### src/rtl/pipeline_hazard_ctrl.sv
// Pipeline hazard controller: memory-wait hold, timeout error, branch flush and load-use stall.
// Control outputs are combinational from state and inputs; state/counters update on the rising edge.
module pipeline_hazard_ctrl #(
  parameter int CNT_W       = 16,
  parameter int MEM_TIMEOUT = 255
) (
  input  logic             clk,
  input  logic             rst,
  input  logic [4:0]       ID_RS1,
  input  logic [4:0]       ID_RS2,
  input  logic [4:0]       ID_EX_RD,
  input  logic             ID_EX_MemRead,
  input  logic             branch_taken,
  input  logic             mem_req,
  input  logic             mem_ready,
  output logic             PC_write,
  output logic             IF_ID_write,
  output logic             ID_EX_bubble,
  output logic             IF_ID_flush,
  output logic             pipe_hold,
  output logic             mem_err,
  output logic [1:0]       state,
  output logic [CNT_W-1:0] stall_count
);

  localparam int WAIT_W = (MEM_TIMEOUT < 1) ? 1 : $clog2(MEM_TIMEOUT + 1);
  localparam logic [WAIT_W-1:0] WAIT_MAX = WAIT_W'(MEM_TIMEOUT);

  typedef enum logic [1:0] {
    ST_RUN  = 2'b00,
    ST_WAIT = 2'b01,
    ST_ERR  = 2'b10
  } state_t;

  state_t            state_q, state_d;
  logic [WAIT_W-1:0] wait_cnt_q, wait_cnt_d;
  logic              mem_err_q, mem_err_d;
  logic [CNT_W-1:0]  stall_cnt_q, stall_cnt_d;

  logic hold_c;
  logic load_use_c;
  logic load_use_stall_c;

  always_ff @(posedge clk or posedge rst) begin
    if (rst) begin
      state_q     <= ST_RUN;
      wait_cnt_q  <= '0;
      mem_err_q   <= 1'b0;
      stall_cnt_q <= '0;
    end else begin
      state_q     <= state_d;
      wait_cnt_q  <= wait_cnt_d;
      mem_err_q   <= mem_err_d;
      stall_cnt_q <= stall_cnt_d;
    end
  end

  always_comb begin
    state_d    = state_q;
    wait_cnt_d = wait_cnt_q;
    mem_err_d  = mem_err_q;
    case (state_q)
      ST_RUN: begin
        if (mem_req && !mem_ready) begin
          state_d    = ST_WAIT;
          wait_cnt_d = '0;
        end
      end
      ST_WAIT: begin
        if (mem_ready) begin
          state_d = ST_RUN;
        end else if (wait_cnt_q >= WAIT_MAX) begin
          state_d   = ST_ERR;
          mem_err_d = 1'b1;
        end else begin
          wait_cnt_d = wait_cnt_q + WAIT_W'(1);
        end
      end
      ST_ERR: begin
        mem_err_d = 1'b1;
      end
      default: begin
        state_d = ST_RUN;
      end
    endcase
  end

  // Hold outranks branch and load-use: EX is frozen, so both are re-seen on release.
  always_comb begin
    hold_c = 1'b0;
    case (state_q)
      ST_RUN:  hold_c = mem_req && !mem_ready;
      ST_WAIT: hold_c = !mem_ready;
      ST_ERR:  hold_c = 1'b1;
      default: hold_c = 1'b0;
    endcase

    load_use_c = ID_EX_MemRead && (ID_EX_RD != 5'd0) &&
                 ((ID_EX_RD == ID_RS1) || (ID_EX_RD == ID_RS2));
    load_use_stall_c = !hold_c && !branch_taken && load_use_c;

    PC_write     = 1'b1;
    IF_ID_write  = 1'b1;
    ID_EX_bubble = 1'b0;
    IF_ID_flush  = 1'b0;
    pipe_hold    = 1'b0;

    if (rst) begin
      PC_write     = 1'b0;
      IF_ID_write  = 1'b0;
      ID_EX_bubble = 1'b1;
      IF_ID_flush  = 1'b1;
    end else if (hold_c) begin
      PC_write    = 1'b0;
      IF_ID_write = 1'b0;
      pipe_hold   = 1'b1;
    end else if (branch_taken) begin
      ID_EX_bubble = 1'b1;
      IF_ID_flush  = 1'b1;
    end else if (load_use_stall_c) begin
      PC_write     = 1'b0;
      IF_ID_write  = 1'b0;
      ID_EX_bubble = 1'b1;
    end

    stall_cnt_d = stall_cnt_q;
    if ((hold_c || load_use_stall_c) && (stall_cnt_q != '1)) begin
      stall_cnt_d = stall_cnt_q + CNT_W'(1);
    end
  end

  assign mem_err     = mem_err_q;
  assign state       = state_q;
  assign stall_count = stall_cnt_q;

endmodule

### config.mk
export PLATFORM = ihp-sg13g2
export DESIGN_NAME = pipeline_hazard_ctrl
export DESIGN_NICKNAME = d
export VERILOG_FILES = /design/src/rtl/pipeline_hazard_ctrl.sv
export SDC_FILE = /design/constraint.sdc
export NUM_CORES = 1
export LEC_CHECK = 0
export BUFFER_PORTS_ARGS = -buffer_cell sg13g2_buf_2
export CAP_MARGIN = 30
export CORE_ASPECT_RATIO = 0.7
export CORE_MARGIN = 30
export CORE_UTILIZATION = 47
export CTS_CLUSTER_DIAMETER = 60
export DETAILED_ROUTE_END_ITERATION = 16
export GPL_TIMING_DRIVEN = 1
export HOLD_SLACK_MARGIN = 0.08
export PLACE_DENSITY = 0.83
export SYNTH_ARGS = -nofsm -noshare
export SYNTH_HDL_FRONTEND = slang
export SYNTH_SLANG_ARGS = --single-unit
### constraint.sdc
create_clock -name clk -period 1.3 [get_ports clk]
set_clock_uncertainty 0.2 [all_clocks]
set_input_delay 0.195 -clock clk [delete_from_list [all_inputs] [get_ports clk]]
set_output_delay 0.195 -clock clk [all_outputs]
set_load 0.05 [all_outputs]
### Yosys cells after proc, flatten, opt, wreduce, memory -nomap -nowiden

Cells that the tools add are included.

* bits of input ports: 21
* output and inout bits: 24
* logic and storage cells: 61
* register bits: 27

* bitwise logic cells: 1
* reduce and logical (&&, ||, !) cells: 18
* eq/ne operators: 10
* $add $sub $neg: 2
* muxes and demuxes: 25
* magnitude comparators: 1

Operator list (count)
* $mux W8: 3
* $add A16 B1 Y16 const B: 1
* $ne A16 B16 Y1 const B: 1
* $pmux W8 S2: 1
* $mux W1: 15
* $eq A5 B5 Y1: 2
* $add A8 B1 Y8 const B: 1
* $ge A8 B8 Y1 const B: 1
* $ne A2 B2 Y1 const B: 4
* $logic_and A1 B1 Y1: 6
* $mux W2: 3
* $pmux W2 S3: 1
* $reduce_and A3 Y1: 2
* $reduce_bool A5 Y1: 1
* $reduce_and A4 Y1: 1
* $reduce_bool A2 Y1: 2
* $logic_not A1 Y1: 3
* $ne A3 B3 Y1 const B: 1
* $pmux W1 S3: 1
* $eq A2 B1 Y1 const B: 1
* $eq A2 B2 Y1 const B: 1
* $logic_not A2 Y1: 1
* $logic_or A1 B1 Y1: 2
* $pmux W1 S2: 1
* $not A1 Y1: 1

### Logic depth before layout (Yosys ltp)

Gate-level depths: netlist of the first run.

* word-level depth: 10
* mapped depth: 8
* mapped depth without buffers: 7

### Worst setup path after synthesis of the first run

OpenSTA, ideal clock, no wires.

* path kind: reg-to-output
* start: register state_q[1] (netlist: state[1])
* end: output port PC_write
* arrival time: 1.501 ns
* cell stages (with the launch flop): 9
* path buffers: 3
* data required time: 0.905 ns
* slack: -0.596 ns
* path through: dfrbpq_1 nor2_1 o21ai_1 and2_1 o21ai_1 buf_4 buf_8 nor2_1 buf_1

* word-level cells in the longest chain between the ends: 9
* elaborated cells between the ends (all ways): 11
* classes of those cells: eq/ne (2); mux (5); reduce/logical (4)

Ends and longest elaborated chain
* from (decl): line 35 `state_t state_q, state_d;`
* from (signal assigned): line 51 `state_q <= state_d;`
* $eq A2 B2 Y1 (tied with other cells): line 91 `case (state_q)`
* $pmux W1 S3 (*): line 91
* $logic_not A1 Y1: line 100 `load_use_stall_c = !hold_c && !branch_taken && load_use_c;`
* $logic_and A1 B1 Y1 (2 in a row): line 100
* $mux W1 (2 in a row)
* $mux W1 (*) (2 in a row)
* to (decl): line 16 `output logic PC_write,`

Every way passes the cells marked *; elsewhere a longest branch is shown, timed or not.

### Worst setup path in the final report of the first run

* start: register state_q[1] (netlist: state[1])
* end: output port ID_EX_bubble

* word-level cells in the longest chain between the ends: 9
* elaborated cells between the ends (all ways): 11
* classes of those cells: eq/ne (2); mux (5); reduce/logical (4)

Ends and longest elaborated chain
* $eq A2 B2 Y1 (tied with other cells): line 91
* $pmux W1 S3 (*): line 91
* $logic_not A1 Y1: line 100
* $logic_and A1 B1 Y1 (2 in a row): line 100
* $mux W1: line 120 `end else if (load_use_stall_c) begin`
* $mux W1: line 117 `end else if (branch_taken) begin`
* $mux W1 (*): line 113 `end else if (hold_c) begin`
* $mux W1 (*): line 108 `if (rst) begin`
* to (decl): line 18 `output logic ID_EX_bubble,`

Marked as above.

==> metrics, run 1 <==
required time of the worst setup path=900 ps; n_taps=0; Worst VDD drop=0.00519 V; DR iter-0 viols=114; worst setup path category=reg -> out; Setup crit end kind=output pin; fmax=0.676 GHz; sequential element share of the synthesized area=0.497; Power Total=2.26 mW; IO Port Bufs=44; R2R cell count=7; initial antenna violation count=0; internal power=1.67 mW; final worst path period share=1.14; setup ws final=-180 ps; Sink Count=27; CP Data Arrival Time=1080 ps; Clk Latency, worst-skew pair=200 ps; Seq cells post-synth=27; first-pass GRT wire length=9350 µm; Clock power frac=0.145; Die ar.=18400 µm²; core area=5400 µm²; Metal4 wire len=210 µm; DP HPWL=5040 µm; IO Pins=45; H-tree Lvls=2; Longest Clk Path Bufs=2; Reg clk slew, reported paths=50 ps; # setup viols final=20; crit-path max FO=3; Syn Area/Cell=17.6 µm²; initial cell density of the core=0.493; synthesized instance count=151; max-fanout violation count=0; Synth Cell Area=2660 µm²; status=finished with violations; Yosys top cell area share=0.497; final hold violations=0; Via density=5.65; GP Congestion=0.509; Unique masters post-synth=29; Synth area leaders=dfrbpq_1, xnor2_1, xor2_1; Total Wirelength=6380 µm; TritonCTS Buffers=5; nets=270; horizontal die dimension=150 µm; area grow syn2layout=37.1%; Root Driver=buf_4; largest net degree at the start of global routing=9; static leakage=133 nW; residual DRC count=0; Sw Share=0.260; Worst Tran Pin Value=237 ps; Max Slew Vio Count=0; Routed Antenna Nets=0; Rel. slew slack=0.905; Top FF cell, synth=dfrbpq_1; combinational power share=0.265; Hold Path Class=in -> async; total grt overflow=0; cell area power density=619 nW/µm²; fin crit period=1480 ps; # rows=16; Max Cap Viol=0; sequential share of power=0.589; ratio of cells with drive above 1 in the final layout=0.337; most frequent cells after synthesis=dfrbpq_1, nand3_1, xnor2_1, nor2_1; vias in the first global route=1415; die extent in y=123 µm; WL Metal2=3610 µm; Pre-Repair DR Iteration Count=4; CTS tree=built; CP Launch Type=flip-flop; drt wl/cell=25.6 µm; Global Route Usage Sum=0.0465; setup TNS=-1660 ps; Metal3 Wirelength=2560 µm; most frequent cell after synthesis=dfrbpq_1; syn_nets=172; RSZ-0062 raised after global routing=true; ant diodes=0; routed via count=1408; failing checks=negative setup slack; Ys Warns=1; post-synth top area cell=dfrbpq_1; Net Sw Power=0.586 mW
[cell usage in the layout, fill, tap and decap left out, drive strengths merged, types with 3 or more instances in the layout]
master,n
xnor2,13
inv,7
nand3,14
a21o,6
o21ai,9
and2,4
xor2,10
a21oi,5
and3,4
nand2,10
buf,101
dfrbpq,27
nor3,4
nand4,5
nand2b,5
nor2,12
mux2,3
[per-layer routing]
layer	share of wire	track usage
Metal5	0	0
Metal4	0.033	0
Metal3	0.40	0.0709
Metal2	0.57	0.120
[metrics by stage]
stage               hold WS (ps)  area [µm²]  setup WS, ps   util  std cells
global route                90.2        3650          -248  0.675        249
finish                      92.7        3650          -180  0.675        249
CTS                         81.4        3530          -138  0.654        241
global placement            82.5        3330          -145  0.616        231
floorplan                   69.9        2710          -207      -        151
detailed placement          88.2        3330          -226  0.616        231
[state kept, by name (all words and copies together), names as in the netlist]
name         cells
state            2
wait_cnt_q       8
mem_err          1
stall_count     16
[cell families (layout without fill, tap and decap cells)]
logic type | Yosys count | after routing | synth area share
mux | 3 | 3 | 0.0205
xor+xnor | 23 | 23 | 0.126
simple gates | 66 | 66 | 0.232
flops | 27 | 27 | 0.497
compound gates | 22 | 22 | 0.0846
buf+inv | 10 | 108 | 0.0402
[layout make-up]
type / instances / area [µm²]
Sequential cell: 27 / 1350
Fill cell: 268 / 1750
Inverter: 6 / 38.1
Multi-Input combinational cell: 114 / 1270
Clock inverter: 1 / 5.44
Timing Repair Buffer: 95 / 904
Clock buffer: 6 / 79.8
[final timing paths]
check | start | to | slack [ps]
max | state[1] | ID_EX_bubble | -180
min | rst | stall_count[15] | 90
max reg2reg | stall_count[4] | stall_count[12] | -70
min reg2reg | stall_count[11] | stall_count[11] | 100
max in group asynchronous | rst | stall_count[1] | 510
min in group clk | stall_count[11] | stall_count[11] | 100
[power by group through the flow]
stage	Clock, mW	Combinational (mW)	Sequential, mW
after floorplan	0	0.173	1.53
after global placement	0	0.558	1.34
after detailed placement	0	0.563	1.35
after CTS	0.331	0.582	1.33
after global routing	0.360	0.645	1.34
final	0.328	0.599	1.33
[repair_timing]
action / 4_1_cts / 5_1_grt
gates resized for setup: 15 / 11
endpoints found under the setup margin: 20 / 24
setup buffers: 4 / 8
hold buffers: 0 / 0
pin swaps: 6 / 18
[critical path, cell delays in order (launching register included)]
cell and delay [ps]:
dfrbpq_2 200, nor2_2 50, o21ai_1 60, and2_2 110, buf_1 80, a21o_2 150
a21o_2 140, buf_8 90
(Power assumes the default switching activity.)
==> run 2: changes to the inputs <==
--- a/config.mk
+++ b/config.mk
@@ -15,6 +15,7 @@
 export GPL_TIMING_DRIVEN = 1
 export HOLD_SLACK_MARGIN = 0.08
 export PLACE_DENSITY = 0.83
+export REMOVE_ABC_BUFFERS = 1
 export SYNTH_ARGS = -nofsm -noshare
 export SYNTH_HDL_FRONTEND = slang
 export SYNTH_SLANG_ARGS = --single-unit
==> run 2 against run 1 <==
  * The run still ends with negative setup slack unresolved
  * Largest power group unchanged
  * Non-clock buffer count is 11 higher
  * Sequential share of layout area is 2.6 points lower
  * Flip-flop and latch count stayed put
  * Critical endpoint is now PC_write
  * Core utilization is 4.1 points higher
  * Die area stayed put
  * First-iteration DRC count is 20% lower
  * Worst setup slack better by 31 ps
==> metrics, run 2 (synthesis gave the netlist of run 1 again) <==
CP Cell Sequence=o21ai_1, and2_2, o21ai_1, buf_8, nor2_2, buf_8 (was nor2_2, o21ai_1, and2_2, buf_1, a21o_2, a21o_2, buf_8); first-pass GRT wire length=10200 µm (was 9350 µm); final worst path period share=1.11 (was 1.14); Sink Count=27 (unchanged); area grow syn2layout=45.4% (was 37.1%); Reg2Reg Setup Slack=-50 ps (was -70 ps); Longest Clk Path Bufs=2 (unchanged); worst setup path category=reg -> out (unchanged); IO Port Bufs=44 (unchanged); WL Metal2=3490 µm (was 3610 µm); Root Driver=buf_4 (unchanged); total grt overflow=0 (unchanged); residual DRC count=0 (unchanged); Worst Tran Pin Value=222 ps (was 237 ps); Reg clk slew, reported paths=50 ps (about the same); DP HPWL=4940 µm (was 5040 µm); RSZ-0062 raised after global routing=true (unchanged); hold depth=1; initial cell density of the core=0.493 (unchanged); Global Route Usage Sum=0.0498 (was 0.0465); # setup viols final=21 (was 20); fmax=0.690 GHz (was 0.676 GHz); max reg flops=16 (unchanged); core area=5400 µm² (unchanged); Via density=5.58 (was 5.65); DR iter-0 viols=91 (was 114); static leakage=127 nW (was 133 nW); min-delay src=stall_count[11]; setup ws final=-149 ps (was -180 ps); Core Util, Final=0.716 (was 0.675); Routed Antenna Nets=0 (unchanged); commonest cells after routing, fill and taps aside=buf_1, buf_2, dfrbpq_1, buf_8, nand3_1 (was buf_1, buf_2, nand3_1, dfrbpq_2); # rows=16 (unchanged); required time of the worst setup path=900 ps (about the same); Hold Path Class=reg -> reg (was in -> async); IO Pins=45 (unchanged); ratio of cells with drive above 1 in the final layout=0.305 (was 0.337); failing checks=negative setup slack (unchanged); top sig layer=Metal4 (unchanged); R2R cell count=10 (was 7); Power Total=2.29 mW (was 2.26 mW); die extent in y=123 µm (unchanged); max-fanout violation count=0 (unchanged); Metal3 Wirelength=2850 µm (was 2560 µm); CP max stage delay=200 ps (about the same); GP Congestion=0.600 (was 0.509); nets=281 (was 270); Clk Latency, worst-skew pair=190 ps (was 200 ps); cell area after placement=3340 µm² (was 3330 µm²); largest net degree at the start of global routing=9 (unchanged); Metal4 wire len=174 µm (was 210 µm); cell area power density=592 nW/µm² (was 619 nW/µm²); Die ar.=18400 µm² (unchanged); Max Slew Vio Count=0 (unchanged); Critical-path top delay cell=dfrbpq_2 (unchanged); Pre-Repair DR Iteration Count=4 (unchanged); CTS tree=built (unchanged); H-tree Lvls=2 (unchanged); worst slack at placement=-276 ps (was -226 ps); Setup crit end kind=output pin (unchanged); fin area=3870 µm² (was 3650 µm²); CP bufs+invs=2 (unchanged); horizontal die dimension=150 µm (unchanged); routed via count=1446 (was 1408); commonest non-fill, non-tap cell in the layout=buf_1 (unchanged); final hold violations=0 (unchanged); CP Launch Type=flip-flop (unchanged); CP startpoint=state[0] (was state[1]); crit-path max FO=3 (unchanged); drt wl/cell=25.1 µm (was 25.6 µm); ant diodes=0 (unchanged); R2R Path End=stall_count[1] (was stall_count[12]); n_taps=0 (unchanged); Total Wirelength=6510 µm (was 6380 µm); WHS Endpoint=stall_count[11]; critical path's top delay family=simple AND/OR/NAND/NOR gates (was compound AO/OA/AOI/OAI gates); vias in the first global route=1500 (was 1415); status=finished with violations (unchanged); CP Data Arrival Time=1050 ps (was 1080 ps); Worst VDD drop=0.00657 V (was 0.00519 V); TritonCTS Buffers=5 (unchanged); initial antenna violation count=0 (unchanged); Worst R2R Start=state[1] (was stall_count[4]); Max Cap Viol=0 (unchanged); fin crit period=1450 ps (was 1480 ps); Rel. slew slack=0.911 (was 0.905)
-- run 2: power breakdown --
group	internal, mW	total [mW]	switching, mW
logic	0.262	0.659	0.397
registers	1.28	1.32	0.0382
clock network	0.145	0.316	0.171
-- run 2: worst max-delay path by stage --
stage / end / cells after the start
2_1_floorplan: IF_ID_write / 5
3_3_place_gp: stall_count[7] / 9
3_5_place_dp: stall_count[3] / 9
4_1_cts: ID_EX_bubble / 7
5_1_grt: ID_EX_bubble / 7
6_report: PC_write / 6
-- run 2: layout make-up --
type / instances / area, µm²
Sequential cell: 27 / 1330
Fill cell: 249 / 1530
Clock inverter: 1 / 5.44
Clock buffer: 5 / 72.6
Multi-Input combinational cell: 114 / 1270
Inverter: 6 / 38.1
Timing Repair Buffer: 106 / 1150
-- run 2: routing by layer --
layer	global-route usage	vias to the layer above
Metal4	0	0
Metal1	-	763
Metal3	0.0763	40
Metal2	0.128	643
Metal5	0	-
-- run 2: through the flow --
stage	std cells	TNS [ps]	hold slack, ps
after floorplan	147	-5680	69.7
after global placement	233	-2530	80.9
after detailed placement	233	-4010	91.7
after CTS	266	-1340	105
after global routing	259	-2840	121
final	259	-1220	102
-- run 2: repair_timing --
item | CTS | global route
pin swaps | 25 | 9
endpoints found under the setup margin | 23 | 31
gates cloned | 0 | 0
hold buffers | 1 | 0
hold endpoints to repair | 1 | 0
gates resized for setup | 37 | 12
setup buffers | 29 | 3
